`config.mk`:
```
export PLATFORM = ihp-sg13g2
export DESIGN_NAME = counter_seq_ctrl
export DESIGN_NICKNAME = d
export VERILOG_FILES = /design/src/rtl/counter_seq_ctrl.sv
export SDC_FILE = /design/constraint.sdc
export NUM_CORES = 1
export LEC_CHECK = 0
export ABC_AREA = 1
export CAP_MARGIN = 20
export CORE_MARGIN = 25
export CORE_UTILIZATION = 52
export DETAILED_ROUTE_END_ITERATION = 7
export DONT_BUFFER_PORTS = 1
export GPL_TIMING_DRIVEN = 0
export PLACE_DENSITY_LB_ADDON = 0.05
export SETUP_SLACK_MARGIN = 0.05
export SYNTH_ARGS = -nofsm -noshare
export SYNTH_HDL_FRONTEND = slang
export SYNTH_SLANG_ARGS = --single-unit
```
`constraint.sdc`:
```
create_clock -name clk -period 2.1 [get_ports clk]
set_input_delay 0 -clock clk [delete_from_list [all_inputs] [get_ports clk]]
set_output_delay 0 -clock clk [all_outputs]
set_load 0.01 [all_outputs]
```
`src/rtl/counter_seq_ctrl.sv`:
```
// rtl/counter_seq_ctrl.sv - command sequencer driving the 8-bit up-counter through a prescaler
// Optional pause input enabled by defining CNT_SEQ_PAUSE_EN.
module counter_seq_ctrl #(
   parameter int WIDTH      = 8,
   parameter int PRESCALE_W = 4
) (
   input  logic                  clk,
   input  logic                  rst_n,
   input  logic                  cmd_valid,
   output logic                  cmd_ready,
   input  logic [1:0]            cmd_op,
   input  logic [WIDTH-1:0]      cmd_arg,
   input  logic [PRESCALE_W-1:0] cfg_div,
   input  logic [WIDTH-1:0]      cnt_val,
   output logic                  cnt_clr,
   output logic                  cnt_inc,
   output logic                  busy,
   output logic                  done,
   output logic                  wrap,
`ifdef CNT_SEQ_PAUSE_EN
   output logic                  err,
   input  logic                  pause
`else
   output logic                  err
`endif
);

   typedef enum logic [1:0] {S_IDLE, S_CLEAR, S_RUN, S_DONE} state_t;

   localparam logic [1:0] OP_RUN_TO   = 2'b01;
   localparam logic [1:0] OP_PERIODIC = 2'b10;
   localparam logic [1:0] OP_STOP     = 2'b11;

   state_t                  state_q, state_d;
   logic [WIDTH-1:0]        limit_q, limit_d;
   logic [PRESCALE_W-1:0]   div_q, div_d;
   logic [PRESCALE_W-1:0]   pcnt_q, pcnt_d;
   logic                    periodic_q, periodic_d;
   logic                    err_q, err_d;
   logic                    pause_w;
   logic                    accept, is_start, is_stop;

`ifdef CNT_SEQ_PAUSE_EN
   assign pause_w = pause;
`else
   assign pause_w = 1'b0;
`endif

   assign cmd_ready = (state_q == S_IDLE) || (state_q == S_RUN);
   assign accept    = cmd_valid && cmd_ready;
   assign is_start  = (cmd_op == OP_RUN_TO) || (cmd_op == OP_PERIODIC);
   assign is_stop   = (cmd_op == OP_STOP);
   assign busy      = (state_q != S_IDLE);
   assign err       = err_q;

   always_ff @(posedge clk) begin
      if (!rst_n) begin
         state_q    <= S_IDLE;
         limit_q    <= '0;
         div_q      <= '0;
         pcnt_q     <= '0;
         periodic_q <= 1'b0;
         err_q      <= 1'b0;
      end else begin
         state_q    <= state_d;
         limit_q    <= limit_d;
         div_q      <= div_d;
         pcnt_q     <= pcnt_d;
         periodic_q <= periodic_d;
         err_q      <= err_d;
      end
   end

   always_comb begin
      state_d    = state_q;
      limit_d    = limit_q;
      div_d      = div_q;
      pcnt_d     = pcnt_q;
      periodic_d = periodic_q;
      err_d      = err_q;
      cnt_clr    = 1'b0;
      cnt_inc    = 1'b0;
      done       = 1'b0;
      wrap       = 1'b0;
      case (state_q)
         S_IDLE: begin
            if (accept && is_start) begin
               limit_d    = cmd_arg;
               div_d      = cfg_div;
               periodic_d = (cmd_op == OP_PERIODIC);
               err_d      = 1'b0;
               state_d    = S_CLEAR;
            end
         end
         S_CLEAR: begin
            cnt_clr = 1'b1;
            pcnt_d  = '0;
            state_d = S_RUN;
         end
         S_RUN: begin
            // A STOP suppresses every strobe, even on a tick at the limit.
            if (accept && is_stop) begin
               pcnt_d  = '0;
               state_d = S_IDLE;
            end else begin
               if (accept && is_start) err_d = 1'b1;
               if (!pause_w) begin
                  if (pcnt_q == div_q) begin
                     pcnt_d = '0;
                     if (cnt_val != limit_q) begin
                        cnt_inc = 1'b1;
                     end else if (periodic_q) begin
                        cnt_clr = 1'b1;
                        wrap    = 1'b1;
                     end else begin
                        state_d = S_DONE;
                     end
                  end else begin
                     pcnt_d = pcnt_q + 1'b1;
                  end
               end
            end
         end
         S_DONE: begin
            done    = 1'b1;
            state_d = S_IDLE;
         end
         default: state_d = S_IDLE;
      endcase
   end

endmodule

```
* Word-level counts from Yosys, hierarchy flattened
Cells that the tools add are included.
Cells by class: equal/unequal tests 14, multiplexer cells 24, add/sub/neg operators 1, reductions and logical operators 12
Operators by type and width (count):
- $mux 1 | 13
- $mux 2 | 5
- $eq 2x2->1 const B | 4
- $mux 4 | 2
- $ne 8x8->1 | 1
- $pmux 2 s4 | 1
- $pmux 4 s2 | 1
- $reduce_and 4->1 | 2
- $reduce_bool 2->1 | 3
- $add 4x1->4 const B | 1
- $eq 2x1->1 const B | 2
- $eq 4x4->1 | 1
- $ne 2x1->1 const B | 2
- $pmux 1 s2 | 2
- $logic_and 1x1->1 | 3
- $ne 3x1->1 const B | 1
- $ne 3x2->1 const B | 1
- $ne 3x3->1 const B | 1
- $logic_not 2->1 | 1
- $logic_or 1x1->1 | 2
- $ne 2x2->1 const B | 1
- $reduce_and 2->1 | 1
Word-level totals: register bits after elaboration 20, output and inout port bits 7, input port bits 25, word-level logic and storage cells 57

* Longest topological paths before layout
Gate-level depths: netlist of run 1.
depth in word-level cells 7, mapped depth 9, mapped depth without buffers 9

* Worst setup path after synthesis of run 1
OpenSTA, ideal clock, no wires.
path type reg2reg, start point register state_q[0], end point register periodic_q, setup time 0.123 ns, setup slack 1.173 ns, period minus slack after synthesis 0.927 ns, required time 1.977 ns, stages on the path, launching flop included 9, arrival time 0.803 ns, buffers on the path 1, path through dfrbpq_1 > inv_4 > nand2_2 > a21oi_2 > nand2_2 > nor2_2 > buf_8 > nand3_1 > a21oi_1
On the way: longest elaborated chain between the ends 5, elaborated cells between the ends (all ways) 6, those cells by class 1 x eq/ne; 5 x reduce/logical
RTL lines:
- from (decl) | RTL line 34 | state_t state_q, state_d;
- from (signal assigned) | RTL line 65 | state_q <= state_d;
- $eq 2x2->1 / $logic_not 2->1 (equally long branches) | RTL line 49 | assign cmd_ready = (state_q == S_IDLE) || (state_q == S_RUN);
- $logic_or 1x1->1 (*) | RTL line 49
- named net cmd_ready | RTL line 10 | output logic cmd_ready,
- $logic_and 1x1->1 (*) | RTL line 50 | assign accept = cmd_valid && cmd_ready;
- $logic_and 1x1->1 (*) | RTL line 87 | if (accept && is_start) begin
- $reduce_and 2->1 (no line) (*)
- to (signal assigned) | RTL line 69 | periodic_q <= periodic_d;
- to (decl) | RTL line 38 | logic periodic_q, periodic_d;
The timed path passes the listed nets; every way through them passes the cells marked *. A chain may end at the register's enable or synchronous reset.

* Worst setup path after layout of run 1
Same ends and word-level chain as after synthesis.

==> results.yml, run 1 <==
route:
  drt_iter0_markers: 64
  detail_route.wl_per_cell_um: 22.1
  vias_per_cell: 5.18
  firstDrtPassIters: 4
  vias: 938
  antenna_left: 0
  drc: 0
  drt-total-wl_mm: 4.00
synth:
  syn_area_mm2: 0.00202
  synth_seq_area_share: 0.484
  synthXorXnorAreaFrac: 0.0933
  yosys_warnings: 1
  synth_cell_types: 20
  synth-seq-cells: 20
  synth_comb_area_leader: "simple AND/OR/NAND/NOR gates"
  synthCells: 139
  avgSynthCellArea_um2: 14.6
  muxShareOfSynthArea: 0
  synth_compound_area_frac: 0.151
  synthSimpleGateAreaFrac: 0.181
worst_hold_path:
  hold_depth: 3
  hold_path.class: "in2reg"
floorplan:
  initial_utilization: 0.540
  die_h_um: 112
  dieArea_mm2: 0.0126
  taps: 0
  fp.dieW_um: 112
  num_rows: 16
  core_area_mm2: 0.00374
  top_level_ports: 32
placement:
  gp_congestion: 0.502
  dp_hpwl_mm: 3.12
  pre_cts_slack_ns: 0.830
  io_buffers: 0
power_and_ir_drop:
  power_leakage_uw: 0.0911
  ir_drop_v: 0.00580
  power_density_mw_per_mm2: 374
  finalPower_uw: 925
grt:
  grt_max_degree: 9
  grt_usage: 0.0479
  metal4_usage: 0
  busiest_layer: "Metal2"
  metal2_usage: 0.126
  antenna_found_initial: 0
  grt_pass1_vias: 997
  grt_pass1_wl_mm: 6.35
  grt_util_metal3: 0.0725
  globalRoute.totalOverflow: 0
setup_path:
  reg2reg_depth: 10
  cpPeakStageDelay_ns: 0.40
  crit_arrival_ns: 1.74
  cp_top_family: "buffers and inverters"
  cp_num_cells: 10
  cp-end-kind: "register"
  crit_buf_inv: 4
  crit_path_start_kind: "register"
  path_class: "reg2reg"
  crit_chain: "inv_4 -> nand2_2 -> a21oi_2 -> nand2_2 -> nor2_2 -> buf_8 -> buf_1 -> nand3_1 -> dlygate4sd3_1 -> a21oi_1"
  crit_path_max_fanout: 8
  crit_top_cell: "nand2_2"
  cp_data_required_time_ns: 2.17
  cp_slowest_cell: "dlygate4sd3_1"
final_layout:
  antennaDiodeCount: 0
  fillers: 196
  finalNetCount: 208
  drive_above_1_share: 0.0663
  final_cell_mix: "23 x inv_1, 20 x dfrbpq_1, 20 x tiehi, 19 x a21oi_1"
  final_common_cell: "inv_1"
  areaGrowthSynthToFinish_pct: 22.2
clock_tree:
  cts_made_buffers: 5
  clk_path_buf_depth: 2
  root_buffer: "buf_2"
  cts_resized: 0
  htree_levels: 2
  clk_pin_slew_ns: 0.07
  cts.sinks: 20
  insertion_delay_ns: 0.20
  cts_tree: "done"
sta:
  finalSetupViolations: 0
  fin_crit_ns: 1.66
  setup_ws_ns: 0.436
  period_share: 0.792
  worst_pin_slew_ns: 0.295
  drv_slew: 0
  drv_fanout: 0
  fin_skew_ns: 0.00964
  relSlewSlack: 0.882
  rsz0062_at_grt: "no"
  tns_ns: 0
  max_freq_mhz: 601
  finalHoldViolCount: 0
outcome:
  status: "finished clean"
run:
  drv_cap: 0
==> cell families after synthesis <==
logic type,Yosys count
and+or+nand+nor,45
AOI/OAI and AO/OA,33
buffers and inverters,27
DFF,20
xor gates and xnor gates,13
other,1
==> path summary, 6_finish.rpt <==
kind / startpoint / end / slack, ns
setup / recovery: state_q[0] / periodic_q / 0.44
hold / removal: cmd_valid / state_q[1] / 0.06
setup reg to reg: state_q[0] / periodic_q / 0.44
hold reg to reg: periodic_q / periodic_q / 0.33
==> layer usage <==
metal   share of wire  wire, um  vias to the layer above
Metal3           0.42      1700                        8
Metal2           0.57      2270                      409
Metal1              -         -                      521
Metal5              0         0                        -
Metal4         0.0070        28                        0
==> through the flow <==
step	area [um2]	instances	hold slack, ns	utilization
floorplan	2160	158	0.0856	-
CTS	2470	181	0.0441	0.660
finish	2470	181	0.0594	0.660
detailed placement	2180	161	0.0926	0.583
global route	2470	181	0.0586	0.660
global placement	2160	158	0.0938	0.577
==> where the power goes <==
group          switching [uW]  internal, uW
Clock                    82.4          47.5
Combinational             106          81.8
Sequential               28.2           579
==> worst min-delay path: stages <==
cell and delay, ns:
nand2_2 0.03, nor2_1 0.05, nor3_1 0.10
==> what timing repair did <==
action                    CTS  global route
hold endpoints to repair   20             0
hold buffers               15             0
setup buffers               0             0
==> final cells by class <==
| type | instances | area (um2) | area share |
|---|---|---|---|
| Sequential cell | 20 | 980 | 0.396 |
| Multi-Input combinational cell | 91 | 860 | 0.348 |
| Inverter | 24 | 136 | 0.0550 |
| Tie cell | 20 | 145 | 0.0587 |
| Clock buffer | 5 | 45.4 | 0.0183 |
| Timing Repair Buffer | 18 | 267 | 0.108 |
| Buffer | 3 | 39.9 | 0.0161 |
==> state kept, by name, indices dropped and copies added (netlist names) <==
name        count
limit_q         8
div_q           4
pcnt_q          4
state_q         2
err             1
periodic_q      1
==> Yosys cell counts <==
master    count  area share
a21oi_2       1      0.0072
nand2_2       2       0.011
or2_1         1      0.0045
nor3_1        4       0.018
nor2_1       11       0.039
inv_4         1      0.0054
buf_2         1      0.0045
o21ai_1      13       0.058
inv_1        23       0.062
buf_8         1       0.012
xnor2_1      13       0.093
nor2b_1       4       0.018
nor2_2        1      0.0054
tiehi         1      0.0036
a21oi_1      19       0.085
nand3_1       6       0.027
buf_1         1      0.0036
nand2b_1      1      0.0045
dfrbpq_1     20        0.48
nand2_1      15       0.054
Note: power is estimated with default switching activity, not from simulation.
==> run 2, diff against run 1 <==
==> constraint.sdc (replaced) <==
create_clock -name clk -period 1.6 [get_ports clk]
set_input_delay 0 -clock clk [delete_from_list [all_inputs] [get_ports clk]]
set_output_delay 0 -clock clk [all_outputs]
set_load 0.01 [all_outputs]
==> run 2 against run 1 <==
Net effect: sequential power rose by 31%; sequential share of layout area did not move; worst hold slack improved by 0.0028 ns; cell area did not move; non-clock buffer count did not move; cell count did not move; register-to-register slack got worse by 0.13 ns; wire length fell by 0.40%; highest routed layer unchanged.
==> results.yml, run 2 (same netlist as run 1, synthesis figures left out) <==
power_and_ir_drop:
  power_density_mw_per_mm2: 491
  finalPower_uw: 1210
  power_leakage_uw: 0.0915
  ir_drop_v: 0.00805
clock_tree:
  clk_path_buf_depth: 2
  cts_made_buffers: 5
  htree_levels: 2
  cts_tree: "done"
  cts_resized: 0
  insertion_delay_ns: 0.19
  clk_pin_slew_ns: 0.06
  cts.sinks: 20
  root_buffer: "buf_2"
  postCtsSetupRepairBufs: 0
route:
  antenna_left: 0
  vias_per_cell: 5.18
  drt_iter0_markers: 54
  firstDrtPassIters: 3
  drc: 0
  vias: 937
  drt-total-wl_mm: 3.98
  detail_route.wl_per_cell_um: 22.0
  wl_metal2_mm: 2.29
  route.metal4.wl_um: 34
  wl_metal3_mm: 1.66
sta:
  fin_skew_ns: 0.00812
  drv_fanout: 0
  max_freq_mhz: 759
  drv_slew: 0
  fin_crit_ns: 1.32
  rsz0062_at_grt: "no"
  finalSetupViolations: 0
  worst_pin_slew_ns: 0.302
  tns_ns: 0
  period_share: 0.824
  finalHoldViolCount: 0
  relSlewSlack: 0.879
final_layout:
  final_common_cell: "inv_1"
  regArea_um2: 980
  final_cell_mix: "23 x inv_1, 20 x dfrbpq_1, 20 x tiehi, 19 x a21oi_1"
  finalNetCount: 208
  antennaDiodeCount: 0
  fillers: 194
  multi_input_area_um2: 860
  drive_above_1_share: 0.0663
  largest_reg_flops: 8
  design_area_mm2: 0.00247
  areaGrowthSynthToFinish_pct: 22.2
  biggestRegsByFlops: "limit_q: 8 flops, div_q: 4 flops, pcnt_q: 4 flops"
  largest-register: "limit_q"
setup_path:
  reg2reg_depth: 9
  crit_path_max_fanout: 7
  cp-end-kind: "primary output"
  cp_data_required_time_ns: 1.60
  crit_path_start_kind: "register"
  regToRegSetupSlack_ns: 0.31
  crit_arrival_ns: 1.32
  r2r-start: "state_q[0]"
  r2r_end: "periodic_q"
  cpPeakStageDelay_ns: 0.27
  cp_slowest_cell: "dfrbpq_1"
  path_class: "reg2out"
  crit_chain: "inv_1 -> nor2_1 -> nor2b_1 -> nand2_1 -> nor3_1 -> or2_1"
floorplan:
  fp.dieW_um: 112
  dieArea_mm2: 0.0126
  die_h_um: 112
  initial_utilization: 0.540
  taps: 0
  num_rows: 16
  top_level_ports: 32
  core_area_mm2: 0.00374
placement:
  dp_hpwl_mm: 3.12
  io_buffers: 0
  dpl_cell_area_mm2: 0.00218
  gp_congestion: 0.502
worst_hold_path:
  hold_depth: 3
  hold_path.class: "in2reg"
  min-delay-start: "cmd_valid"
  whs_endpoint: "state_q[1]"
grt:
  antenna_found_initial: 0
  globalRoute.totalOverflow: 0
  grt_pass1_vias: 1006
  grt_max_degree: 9
  grt_usage: 0.0477
  grt_pass1_wl_mm: 6.34
run:
  drv_cap: 0
outcome:
  status: "finished clean"
-- run 2: cell counts in the layout (fill, tap and decap cells not counted) --
No cell type changed its count.
-- run 2: cell type report --
class,count,area share
buffer,3,0.0161
tie,20,0.0587
multi-input combinational,91,0.348
clock buffer,5,0.0183
sequential,20,0.396
inverter,24,0.0550
timing repair buffer,18,0.108
-- run 2: metrics by stage --
stage / worst slack (ns) / util / instances / hold slack [ns]
after global placement: 0.539 / 0.577 / 158 / 0.0938
after floorplan: 0.673 / - / 158 / 0.0856
after detailed placement: 0.330 / 0.583 / 161 / 0.0926
after global routing: 0.143 / 0.660 / 181 / 0.0622
final: 0.282 / 0.660 / 181 / 0.0622
after CTS: 0.300 / 0.660 / 181 / 0.0441
-- run 2: how the worst max path moves through the flow --
stage                     startpoint          to  slack, ns  depth (start not counted)
final                     state_q[1]     cnt_clr       0.28                          6
after global routing      state_q[1]     cnt_clr       0.14                          6
after CTS                 state_q[0]  periodic_q       0.30                          9
after detailed placement  state_q[0]  periodic_q       0.33                          9
after global placement    state_q[0]  periodic_q       0.54                          8
after floorplan           state_q[0]  periodic_q       0.67                          8
-- run 2: per-layer routing --
metal / part of all wire / vias to the layer above / GRT usage
Metal1: - / 520 / -
Metal4: 0.0085 / 0 / 0
Metal5: 0 / - / 0
Metal2: 0.57 / 409 / 0.126
Metal3: 0.42 / 8 / 0.0716
-- run 2: timing repair --
item	4_1_cts	5_1_grt
hold buffers	15	0
setup endpoints to repair	0	0
endpoints found under the hold margin	20	0
-- run 2: critical path: cells and delay by family (launching register included) --
family	cells	cell delay, ns
and+or+nand+nor	5	0.78
DFF	1	0.27
buffers and inverters	1	0.06
-- run 2: where the power goes --
group	internal [uW]	switching, uW	total, uW
logic	107	139	246
clock network	62.4	108	170
registers	760	37.6	797
==> run 3, diff against run 2 <==
==> constraint.sdc (replaced) <==
create_clock -name clk -period 1.35 [get_ports clk]
set_input_delay 0 -clock clk [delete_from_list [all_inputs] [get_ports clk]]
set_output_delay 0 -clock clk [all_outputs]
set_load 0.01 [all_outputs]
==> run 3 against run 2 <==
Net effect: cell count up 1.1%; register-to-register slack worse by 0.15 ns; cell area up 1.0%; critical path type is now reg2reg; worst setup slack worse by 0.12 ns; non-clock buffer count up 2; global-route usage unchanged; critical path depth up 3.
==> results.yml, run 3 (same netlist as run 1, synthesis figures left out) <==
outcome:
  status: "finished clean"
floorplan:
  dieArea_mm2: 0.0126
  fp.dieW_um: 112
  num_rows: 16
  top_level_ports: 32
  taps: 0
  die_h_um: 112
  initial_utilization: 0.540
  core_area_mm2: 0.00374
run:
  drv_cap: 0
setup_path:
  path_class: "reg2reg"
  reg2reg_depth: 9
  cp-end-kind: "register"
  crit_arrival_ns: 1.26
  crit_path_max_fanout: 8
  regToRegSetupSlack_ns: 0.16
  cp_data_required_time_ns: 1.42
  crit_path_start_kind: "register"
power_and_ir_drop:
  power_density_mw_per_mm2: 579
  finalPower_uw: 1450
  p_sw_frac: 0.235
  seq_power_share: 0.654
  power_leakage_uw: 0.0896
  power_frac_comb: 0.206
  pwr-share-clk: 0.140
  p_switching_uw: 340
  ir_drop_v: 0.00928
  p_int_uw: 1110
final_layout:
  antennaDiodeCount: 0
  areaGrowthSynthToFinish_pct: 23.5
  largest-register: "limit_q"
  final_common_cell: "inv_1"
  instances_no_fill: 183
  finalNetCount: 210
  biggestRegsByFlops: "limit_q: 8 flops, div_q: 4 flops, pcnt_q: 4 flops"
  final_cell_mix: "23 x inv_1, 20 x tiehi, 19 x a21oi_1, 19 x dfrbpq_1"
  largest_reg_flops: 8
  fillers: 195
  drive_above_1_share: 0.0820
route:
  vias: 937
  detail_route.wl_per_cell_um: 22.0
  drt-total-wl_mm: 4.03
  route.metal4.wl_um: 56
  wl_metal3_mm: 1.66
  antenna_left: 0
  drc: 0
  vias_per_cell: 5.12
  drt_iter0_markers: 62
  firstDrtPassIters: 4
  wl_metal2_mm: 2.32
sta:
  relSlewSlack: 0.925
  tns_ns: 0
  finalHoldViolCount: 0
  period_share: 0.881
  rsz0062_at_grt: "no"
  finalSetupViolations: 0
  max_freq_mhz: 841
  fin_skew_ns: 0.0126
  worst_pin_slew_ns: 0.187
  drv_fanout: 0
  drv_slew: 0
  fin_crit_ns: 1.19
  setup_ws_ns: 0.161
placement:
  gp_congestion: 0.502
  numPlacedInstances: 161
  pre_cts_slack_ns: 0.0797
  io_buffers: 0
  dp_hpwl_mm: 3.12
clock_tree:
  clk_pin_slew_ns: 0.07
  cts.sinks: 20
  cts_made_buffers: 5
  cts_tree: "done"
  root_buffer: "buf_2"
  clk_path_buf_depth: 2
  insertion_delay_ns: 0.20
  htree_levels: 2
grt:
  grt_usage: 0.0477
  grt_pass1_wl_mm: 6.34
  grt_pass1_vias: 1006
  antenna_found_initial: 0
  globalRoute.totalOverflow: 0
  grt_max_degree: 9
worst_hold_path:
  hold_path.class: "in2reg"
  hold_depth: 3
-- run 3: changes by cell type in the layout (fill, tap and decap cells not counted) --
cell      before  now
nor3_2         0    1
nor3_1         4    3
dfrbpq_2       0    1
dfrbpq_1      20   19
buf_2          6    7
buf_1          4    5
-- run 3: metal layers --
layer / GRT usage / vias to the layer above / part of all wire
Metal3: 0.0716 / 13 / 0.41
Metal2: 0.126 / 402 / 0.58
Metal5: 0 / - / 0
Metal4: 0 / 0 / 0.014
Metal1: - / 522 / -
-- run 3: layout make-up --
cell class / count / area [um2] / area share
timing repair buffer: 20 / 283 / 0.113
inverter: 24 / 136 / 0.0545
clock buffer: 5 / 45.4 / 0.0182
multi-input combinational: 91 / 867 / 0.347
sequential: 20 / 982 / 0.393
buffer: 3 / 39.9 / 0.0160
tie: 20 / 145 / 0.0581
-- run 3: metrics by stage --
| step | hold WS (ns) | area, um2 | utilization |
|---|---|---|---|
| finish | 0.0572 | 2500 | 0.667 |
| global route | 0.0623 | 2500 | 0.667 |
| CTS | 0.0441 | 2470 | 0.660 |
| detailed placement | 0.0926 | 2180 | 0.583 |
| global placement | 0.0938 | 2160 | 0.577 |
| floorplan | 0.0856 | 2160 | - |
-- run 3: final timing paths --
kind / startpoint / endpoint
setup / recovery: state_q[0] / limit_q[2]
hold / removal: cmd_valid / state_q[1]
setup reg to reg: state_q[0] / limit_q[2]
hold reg to reg: periodic_q / periodic_q
-- run 3: power by group through the flow --
| stage | registers [uW] | logic (uW) | clock network [uW] |
|---|---|---|---|
| floorplan | 949 | 207 | 0 |
| global placement | 957 | 247 | 0 |
| detailed placement | 959 | 259 | 0 |
| CTS | 944 | 290 | 211 |
| global route | 951 | 337 | 240 |
| finish | 946 | 298 | 203 |
-- run 3: what timing repair did --
item,in CTS,in global routing
endpoints found under the hold margin,20,0
hold buffers,15,0
setup endpoints to repair,0,10
setup buffers,0,2
gates resized for setup,0,3
-- run 3: critical path, cell delays in order, from the launching register on --
cell and delay (ns):
dfrbpq_1 0.24, inv_4 0.05, nand2_2 0.05, a21oi_2 0.07, nand2_2 0.08, nor2_2 0.10, buf_1 0.10, buf_2 0.09
buf_1 0.17, a21oi_1 0.10
